--- config.mk ---
export PLATFORM = asap7
export DESIGN_NAME = m68k_bus_activity_monitor
export DESIGN_NICKNAME = d
export VERILOG_FILES = /design/src/rtl/m68k_bus_activity_monitor.sv
export SDC_FILE = /design/constraint.sdc
export NUM_CORES = 1
export LEC_CHECK = 0
export BUFFER_PORTS_ARGS = -buffer_cell BUFx2_ASAP7_75t_R
export CELL_PAD_IN_SITES_DETAIL_PLACEMENT = 1
export CELL_PAD_IN_SITES_GLOBAL_PLACEMENT = 2
export CORE_MARGIN = 1.2
export CORE_UTILIZATION = 40
export CORNER = BC
export DETAILED_ROUTE_END_ITERATION = 10
export HOLD_SLACK_MARGIN = 8.0
export PLACE_DENSITY_LB_ADDON = 0.15
export SLEW_MARGIN = 0
export SYNTH_ARGS = -nofsm -noshare
export SYNTH_HDL_FRONTEND = slang
export SYNTH_SLANG_ARGS = --single-unit
export TNS_END_PERCENT = 20
--- constraint.sdc ---
# times in ps, capacitances in fF
create_clock -name clk_50mhz -period 250 [get_ports clk_50mhz]
set_clock_uncertainty 15 [all_clocks]
set_input_delay 37.5 -clock clk_50mhz [delete_from_list [all_inputs] [get_ports clk_50mhz]]
set_output_delay 37.5 -clock clk_50mhz [all_outputs]
set_load 0.5 [all_outputs]
--- src/rtl/m68k_bus_activity_monitor.sv ---
// Purpose: counts M68000 bus events and GPIO changes, detects GPIO pattern cycles, flags stalls via an idle watchdog.
// Latency: register reads return one cycle after reg_rd_en; pattern_pulse follows the completing GPIO change by one cycle.
// Backpressure: none; one read per cycle is accepted. Define SNAPSHOT_EN for atomic reads (addr 0 latches shadows for 1-6).
module m68k_bus_activity_monitor #(
  parameter int CNT_WIDTH      = 32,
  parameter int NUM_GPIO       = 2,
  parameter int PATTERN_LEN    = 4,
  parameter int TIMEOUT_CYCLES = 50000000
) (
  input  logic                clk_50mhz,
  input  logic                rst_n,
  input  logic                arm,
  input  logic                clr,
  input  logic                cpu_rd_ena,
  input  logic                cpu_wr_ena,
  input  logic                cpu_data_ack,
  input  logic [2:0]          cpu_fc,
  input  logic [NUM_GPIO-1:0] gpio_in,
  input  logic                reg_rd_en,
  input  logic [2:0]          reg_addr,
  output logic [31:0]         reg_rd_data,
  output logic                reg_rd_valid,
  output logic                stall,
  output logic                pattern_pulse
);

  localparam int PH_W   = (PATTERN_LEN > 1) ? $clog2(PATTERN_LEN) : 1;
  localparam int IDLE_W = $clog2(TIMEOUT_CYCLES + 1);
  localparam logic [CNT_WIDTH-1:0] CNT_MAX   = '1;
  localparam logic [CNT_WIDTH-1:0] CNT_ONE   = CNT_WIDTH'(1);
  localparam logic [PH_W-1:0]      PH_LAST   = PH_W'(PATTERN_LEN - 1);
  localparam logic [PH_W-1:0]      PH_ONE    = PH_W'(1);
  localparam logic [IDLE_W-1:0]    IDLE_LAST = IDLE_W'(TIMEOUT_CYCLES - 1);
  localparam logic [IDLE_W-1:0]    IDLE_ONE  = IDLE_W'(1);
  localparam logic [31:0]          ID_WORD   = 32'h6800_0A01;

  typedef enum logic [1:0] {
    S_IDLE    = 2'd0,
    S_RUN     = 2'd1,
    S_STALLED = 2'd2
  } state_t;

  state_t                state, state_nx;
  logic [NUM_GPIO-1:0]   gpio_prev;
  logic [CNT_WIDTH-1:0]  ifetch_cnt, dread_cnt, write_cnt, gchg_cnt, pat_cnt;
  logic [PH_W-1:0]       phase;
  logic [IDLE_W-1:0]     idle_cnt;

  logic active, ev_ifetch, ev_dread, ev_write, ev_gchg, pat_done;
  logic [15:0] gpio_ext;
  logic [31:0] phase_ext;
  logic [31:0] status_word;
  logic [31:0] live_word;
  logic [31:0] rd_word;

  // clr outranks every event in the same cycle, so it is folded into the qualifier
  assign active    = arm & ~clr;
  assign ev_ifetch = active & cpu_rd_ena & cpu_data_ack & (cpu_fc == 3'b010);
  assign ev_dread  = active & cpu_rd_ena & cpu_data_ack & (cpu_fc != 3'b010);
  assign ev_write  = active & cpu_wr_ena & cpu_data_ack;
  assign ev_gchg   = active & (gpio_in != gpio_prev);
  assign pat_done  = ev_gchg & (phase == PH_LAST);

  // previous GPIO levels track the pins every cycle, armed or not
  always_ff @(posedge clk_50mhz or negedge rst_n) begin
    if (!rst_n) gpio_prev <= '0;
    else        gpio_prev <= gpio_in;
  end

  // saturating event counters
  always_ff @(posedge clk_50mhz or negedge rst_n) begin
    if (!rst_n) begin
      ifetch_cnt <= '0;
      dread_cnt  <= '0;
      write_cnt  <= '0;
      gchg_cnt   <= '0;
      pat_cnt    <= '0;
    end else if (clr) begin
      ifetch_cnt <= '0;
      dread_cnt  <= '0;
      write_cnt  <= '0;
      gchg_cnt   <= '0;
      pat_cnt    <= '0;
    end else begin
      if (ev_ifetch && ifetch_cnt != CNT_MAX) ifetch_cnt <= ifetch_cnt + CNT_ONE;
      if (ev_dread  && dread_cnt  != CNT_MAX) dread_cnt  <= dread_cnt  + CNT_ONE;
      if (ev_write  && write_cnt  != CNT_MAX) write_cnt  <= write_cnt  + CNT_ONE;
      if (ev_gchg   && gchg_cnt   != CNT_MAX) gchg_cnt   <= gchg_cnt   + CNT_ONE;
      if (pat_done  && pat_cnt    != CNT_MAX) pat_cnt    <= pat_cnt    + CNT_ONE;
    end
  end

  // pattern phase wraps after PATTERN_LEN changes and fires a one-cycle pulse
  always_ff @(posedge clk_50mhz or negedge rst_n) begin
    if (!rst_n) begin
      phase         <= '0;
      pattern_pulse <= 1'b0;
    end else begin
      pattern_pulse <= pat_done;
      if (clr)          phase <= '0;
      else if (pat_done) phase <= '0;
      else if (ev_gchg)  phase <= phase + PH_ONE;
    end
  end

  // watchdog idle counter: runs only while armed in RUN, frozen once stalled
  always_ff @(posedge clk_50mhz or negedge rst_n) begin
    if (!rst_n)                    idle_cnt <= '0;
    else if (clr)                  idle_cnt <= '0;
    else if (arm && state == S_RUN) idle_cnt <= ev_gchg ? '0 : idle_cnt + IDLE_ONE;
  end

  // FSM state register
  always_ff @(posedge clk_50mhz or negedge rst_n) begin
    if (!rst_n) state <= S_IDLE;
    else        state <= state_nx;
  end

  // FSM next state: start on first fetch, stall after TIMEOUT_CYCLES quiet cycles
  always_comb begin
    state_nx = state;
    if (clr) begin
      state_nx = S_IDLE;
    end else if (arm) begin
      case (state)
        S_IDLE:    if (ev_ifetch) state_nx = S_RUN;
        S_RUN:     if (!ev_gchg && idle_cnt == IDLE_LAST) state_nx = S_STALLED;
        S_STALLED: state_nx = S_STALLED;
        default:   state_nx = S_IDLE;
      endcase
    end
  end

  // FSM outputs: stall is sticky because STALLED is only left through clr or reset
  always_comb begin
    stall = (state == S_STALLED);
  end

  assign gpio_ext    = 16'(gpio_in);
  assign phase_ext   = 32'(phase);
  assign status_word = {16'b0, gpio_ext[7:0], 3'b0, stall, phase_ext[1:0], state};

  // live register map
  always_comb begin
    live_word = '0;
    case (reg_addr)
      3'd0: live_word = 32'(ifetch_cnt);
      3'd1: live_word = 32'(dread_cnt);
      3'd2: live_word = 32'(write_cnt);
      3'd3: live_word = 32'(gchg_cnt);
      3'd4: live_word = 32'(pat_cnt);
      3'd5: live_word = status_word;
      3'd6: live_word = 32'(idle_cnt);
      3'd7: live_word = ID_WORD;
    endcase
  end

`ifdef SNAPSHOT_EN
  logic [CNT_WIDTH-1:0] sh_dread, sh_write, sh_gchg, sh_pat;
  logic [31:0]          sh_status;
  logic [IDLE_W-1:0]    sh_idle;

  // reading addr 0 freezes the rest of the map so a multi-register read is coherent
  always_ff @(posedge clk_50mhz or negedge rst_n) begin
    if (!rst_n || clr) begin
      sh_dread  <= '0;
      sh_write  <= '0;
      sh_gchg   <= '0;
      sh_pat    <= '0;
      sh_status <= '0;
      sh_idle   <= '0;
    end else if (reg_rd_en && reg_addr == 3'd0) begin
      sh_dread  <= dread_cnt;
      sh_write  <= write_cnt;
      sh_gchg   <= gchg_cnt;
      sh_pat    <= pat_cnt;
      sh_status <= status_word;
      sh_idle   <= idle_cnt;
    end
  end

  // addresses 1-6 come from the shadows; 0 and 7 stay live
  always_comb begin
    rd_word = live_word;
    case (reg_addr)
      3'd1:    rd_word = 32'(sh_dread);
      3'd2:    rd_word = 32'(sh_write);
      3'd3:    rd_word = 32'(sh_gchg);
      3'd4:    rd_word = 32'(sh_pat);
      3'd5:    rd_word = sh_status;
      3'd6:    rd_word = 32'(sh_idle);
      default: rd_word = live_word;
    endcase
  end
`else
  // every address reads live values
  always_comb begin
    rd_word = live_word;
  end
`endif

  // read port: data captured from pre-update values, held until the next read
  always_ff @(posedge clk_50mhz or negedge rst_n) begin
    if (!rst_n) begin
      reg_rd_data  <= '0;
      reg_rd_valid <= 1'b0;
    end else begin
      reg_rd_valid <= reg_rd_en;
      if (reg_rd_en) reg_rd_data <= rd_word;
    end
  end

endmodule

Yosys cells after proc, flatten, opt, wreduce, memory -nomap -nowiden

Cells that the tools add are included.
Widths: inputs -> output; s select.

Flip-flop bits (word level): 226
Output and inout bits: 35
Input bits: 16
Logic and storage cells: 91

Reduce and logical (&&, ||, !) cells: 19
Multiplexer cells: 22
$add $sub $neg: 7
Equality and inequality tests: 21
Bitwise gates (word level): 10

Operators by type and width:

| operator              | count |
|---|---|
| $mux 32               | 10 |
| $pmux 32 s8           | 1 |
| $add 32x1->32 const B | 5 |
| $ne 32x32->1 const B  | 5 |
| $mux 26               | 3 |
| $add 26x1->26 const B | 1 |
| $eq 26x26->1 const B  | 1 |
| $mux 2                | 7 |
| $reduce_bool 2->1     | 7 |
| $eq 3x3->1 const B    | 4 |
| $and 1x1->1           | 9 |
| $eq 3x2->1 const B    | 3 |
| $logic_and 1x1->1     | 7 |
| $ne 3x2->1 const B    | 2 |
| $pmux 2 s3            | 1 |
| $eq 2x2->1 const B    | 2 |
| $eq 3x1->1 const B    | 1 |
| $logic_not 3->1       | 1 |
| $ne 3x3->1 const B    | 1 |
| $reduce_and 3->1      | 1 |
| $reduce_bool 3->1     | 1 |
| $add 2x1->2 const B   | 1 |
| $eq 2x1->1 const B    | 1 |
| $logic_not 2->1       | 1 |
| other kinds (3)       | 3 |

Longest topological paths before layout

Depth after elaboration: 9
Mapped depth: 9

Worst setup path after synthesis

No wires, ideal clock.

Path type: flip-flop to flip-flop
From: register idle_cnt[0]
To: register idle_cnt[25]
Arrival: 251.5 ps
Data required time: 220.4 ps
Library setup time: 14.6 ps
Slack: -31.0 ps
Stages on the path, launching flop included: 8
Clock period less this slack: 281.0 ps
Cells stage by stage: DFFASRHQNx1 > OR5x1 > OR5x1 > OR5x1 > BUFx3 > OR4x1 > XOR2x2 > AND2x4

Word-level cells in the longest chain between the ends: 4

Ends and longest elaborated chain:

| item                   | RTL line | RTL |
|---|---|---|
| start, declared        | 47       | `logic [IDLE_W-1:0] idle_cnt;` |
| start signal, assigned | 110      | `else if (arm && state == S_RUN) idle_cnt <= ev_gchg ? '0 : idle_cnt + IDLE_ONE;` |
| $add 26x1->26          | 110      |  |
| $mux 26 (2 in series)  | 110      |  |
| $mux 26                | 109      | `else if (clr) idle_cnt <= '0;` |

No other way between the ends. The select of a mux whose other input is x is not followed.
A chain may end at the register's enable or synchronous reset.

Final worst setup path

From: register write_cnt[13]
To: register write_cnt[24]

Word-level cells in the longest chain between the ends: 3
Elaborated cells on any way between the ends: 6

Ends and longest elaborated chain:

| item                                                 | RTL line | RTL |
|---|---|---|
| start, declared                                      | 45       | `logic [CNT_WIDTH-1:0] ifetch_cnt, dread_cnt, write_cnt, gchg_cnt, pat_cnt;` |
| start signal, assigned                               | 87       | `if (ev_write && write_cnt != CNT_MAX) write_cnt <= write_cnt + CNT_ONE;` |
| $add 32x1->32 / $ne 32x32->1 (equally long branches) | 87       |  |
| $mux 32 / $logic_and 1x1->1 (equally long branches)  | 87       |  |
| $mux 32 / $reduce_bool 2->1 (equally long branches)  | --       |  |

Parallel ways exist; a longest one is shown, timed or not. The select of a mux whose other input is x is not followed.

==> impl_metrics.env <==
export IMPL_outcome="complete, but fails checks"
export IMPL_violations="setup timing"
export IMPL_hold_path_class="in -> async"
export IMPL_setup_violations=16
export IMPL_synth_cells=1296
export IMPL_portBuffers=50
export IMPL_grt_start_max_net_pins=103
export IMPL_cts_max_path_buffers=3
export IMPL_vias_per_cell=7.96
export IMPL_worstSetupPathType="reg -> reg"
export IMPL_clk_pin_slew_ps=14
export IMPL_hold_viol_final=0
export IMPL_setup_ws_ps=-5.70
export IMPL_ys_seq_area_frac=0.442
export IMPL_leakagePower_nw=143
export IMPL_total_power_w=0.00228
export IMPL_overflow=0
export IMPL_max_freq_mhz=3910
export IMPL_wl_m3_um=3040
export IMPL_route_detailed_drc=0
export IMPL_wl_um=6030
export IMPL_crit_path_end_kind="flip-flop"
export IMPL_place_area_um2=233
export IMPL_use_m3=0.256
export IMPL_nNetsFinal=1857
export IMPL_grt_pass1_vias=14400
export IMPL_tightest_slew_ps=163
export IMPL_whs_ps=11.9
export IMPL_wl_m4_um=585
export IMPL_required_ps=281
export IMPL_die_area_um2=596
export IMPL_ys_types=45
export IMPL_post_route_period_util=1.02
export IMPL_relSlewSlack=0.490
export IMPL_synth_avg_cell_area_um2=0.150
export IMPL_drive_above_1_share=0.392
export IMPL_first_pass_iters=4
export IMPL_vias=16000
export IMPL_area_growth_pct=24.6
export IMPL_ant_nets=0
export IMPL_gr_usage_all_layers=0.120
export IMPL_tritoncts="built"
export IMPL_synth_compound_area_frac=0.206
export IMPL_powerDensity_mw_per_mm2=9450
export IMPL_slew_viol_final=0
export IMPL_synth_comb_area_leader="simple AND/OR/NAND/NOR gates"
export IMPL_cts_sinks=226
export IMPL_rsz0062_at_grt="yes"
export IMPL_io_pins=51
export IMPL_path_max_fanout=4
export IMPL_wl_m2_um=2310
export IMPL_htreeDepth=1
export IMPL_yosys_area_share_simple=0.267
export IMPL_initial_core_util=0.404
export IMPL_synth_fa_ha_area_frac=0
export IMPL_ys_ff_latch=226
export IMPL_busiest_layer="M2"
export IMPL_core_area_um2=481
export IMPL_clk_latency_ps=64
export IMPL_synthXorXnorAreaFrac=0.0307
export IMPL_finalCriticalPeriod_ps=256
export IMPL_fp_row_count=81
export IMPL_fin_util=0.503
export IMPL_maxCapViolations=0
export IMPL_drt_initial_drc_count=409
export IMPL_dp_cells=1948
export IMPL_die_h_um=24.4
export IMPL_yosys_warnings=1
export IMPL_cp_start_kind="flip-flop"
export IMPL_antenna_cells=0
export IMPL_die_x_um=24.4
export IMPL_use_m4=0.0248
export IMPL_fin_cells=2011
export IMPL_clockRootBuffer="BUFx8"
export IMPL_finalInstanceArea_um2=242
export IMPL_groute_layer_m2_usage=0.292
export IMPL_wire_per_inst_um=3.00
export IMPL_dp_hpwl_um=4710
export IMPL_arrival_ps=287
export IMPL_grt_first_pass_wirelength_um=8810
export IMPL_peakVddDrop_mv=11.1
export IMPL_routabilityCongestion=0.600
export IMPL_synth_area_um2=194
export IMPL_cts_buffers=15
[layout by cell type (no fill, tap or decap), types with 34 or more instances in the layout]
cell type / instances
OA22x2: 51
AOI21x1: 47
BUFx3: 289
OA21x2: 47
BUFx2: 70
DFFASRHQNx1: 226
OR2x2: 50
NOR2x1: 35
OAI21x1: 51
TIEHIx1: 226
INVx1: 100
OR5x1: 34
NAND2x1: 46
OR3x1: 98
OA211x2: 36
AND3x1: 78
OR4x1: 81
AND2x2: 56
[per-layer routing]
layer  up-vias  share of wire
M6           0              0
M4          65          0.097
M7           -              0
M2        9401           0.38
M5           0          0.015
M1        5594              -
M3         938           0.51
[area by class of cell]
class                   instances  area (um^2)
multi-input cells             893         97.9
fillers                      3206          239
clock inverters                 2        0.175
clock buffers                  23         5.73
tie cells                     226         9.89
flip-flops and latches        226         85.7
well taps                     162         4.72
repair buffers                378         33.2
inverters                     101         4.43
[state kept, by name, summed over array words and instances (netlist names)]
| name | count |
|---|---|
| dread_cnt | 32 |
| reg_rd_valid | 1 |
| pattern_pulse | 1 |
| reg_rd_data | 32 |
| write_cnt | 32 |
| phase | 2 |
| ifetch_cnt | 32 |
| pat_cnt | 32 |
| gpio_prev | 2 |
| state | 2 |
| idle_cnt | 26 |
| gchg_cnt | 32 |
[synth_stat cells, drive strengths merged]
cell type,number,share of area
DFFASRHQN,226,0.44
OR3,102,0.046
INV,101,0.023
OR4,84,0.044
AND3,82,0.037
BUF,75,0.032
AND2,62,0.030
NAND2,51,0.024
OA22,51,0.038
OAI21,51,0.031
OR2,50,0.023
AOI21,47,0.028
OA21,47,0.025
OA211,36,0.022
NOR2,35,0.016
OR5,34,0.020
AO21,31,0.014
XOR2,29,0.024
NOR3,17,0.014
AOI211,16,0.014
OA222,16,0.014
AND4,15,0.0079
AO32,9,0.0054
XNOR2,8,0.0068
OAI22,6,0.0045
AOI221,3,0.0032
NAND3,3,0.0038
AOI22,2,0.0015
AND5,1,0.00060
AO221,1,0.00075
AO31,1,0.0012
OA221,1,0.0012
OA31,1,0.0011
OA33,1,0.00075
TIEHI,1,0.00023
[worst paths after layout]
check,from,to,slack [ps],cells after the start
max,write_cnt[13]$_DFFE_PN0P_,write_cnt[24]$_DFFE_PN0P_,-6,6
min,rst_n,pat_cnt[28]$_DFFE_PN0P_,12,5
max reg2reg,write_cnt[13]$_DFFE_PN0P_,write_cnt[24]$_DFFE_PN0P_,-6,6
min reg2reg,reg_rd_data[25]$_DFFE_PN0P_,reg_rd_data[25]$_DFFE_PN0P_,24,1
max in group asynchronous,rst_n,idle_cnt[16]$_DFFE_PN0P_,148,5
min in group clk_50mhz,cpu_fc[1],state[0]$_DFFE_PN0P_,16,5
[logic make-up after synthesis]
family,Yosys count
AO/OA/AOI/OAI,320
flip-flops,226
AND/OR/NAND/NOR,536
XOR/XNOR,37
buffers and inverters,176
other,1
[where the power goes]
group          internal, W  switching, W  total [W]
Combinational     0.000114      0.000200   0.000315
Clock             0.000634      0.000505    0.00114
Sequential        0.000813     0.0000173   0.000830
Total              0.00156      0.000722    0.00228
[worst max-delay path, cell delays in order, from the launching register on]
cell and delay (ps):
DFFASRHQNx1 44, OR4x1 32, OR4x1 32, OR5x1 38, OR4x1 36, XOR2x2 28, AND2x4 13
[per-stage QoR]
step | worst slack (ps) | TNS, ps
2_1_floorplan | -24.4 | -814
3_3_place_gp | -5.75 | -6.28
3_5_place_dp | -7.50 | -11.6
4_1_cts | -4.06 | -22.3
5_1_grt | -8.98 | -145
6_report | -5.70 | -27.4
[repair_timing]
| action | CTS | global route |
|---|---|---|
| resized for setup | 3 | 5 |
| hold buffers | 20 | 0 |
| setup endpoints to repair | 43 | 61 |
| setup buffers | 8 | 10 |
| hold endpoints to repair | 235 | 0 |
| pin swaps | 16 | 43 |
(Power assumes the default switching activity.)
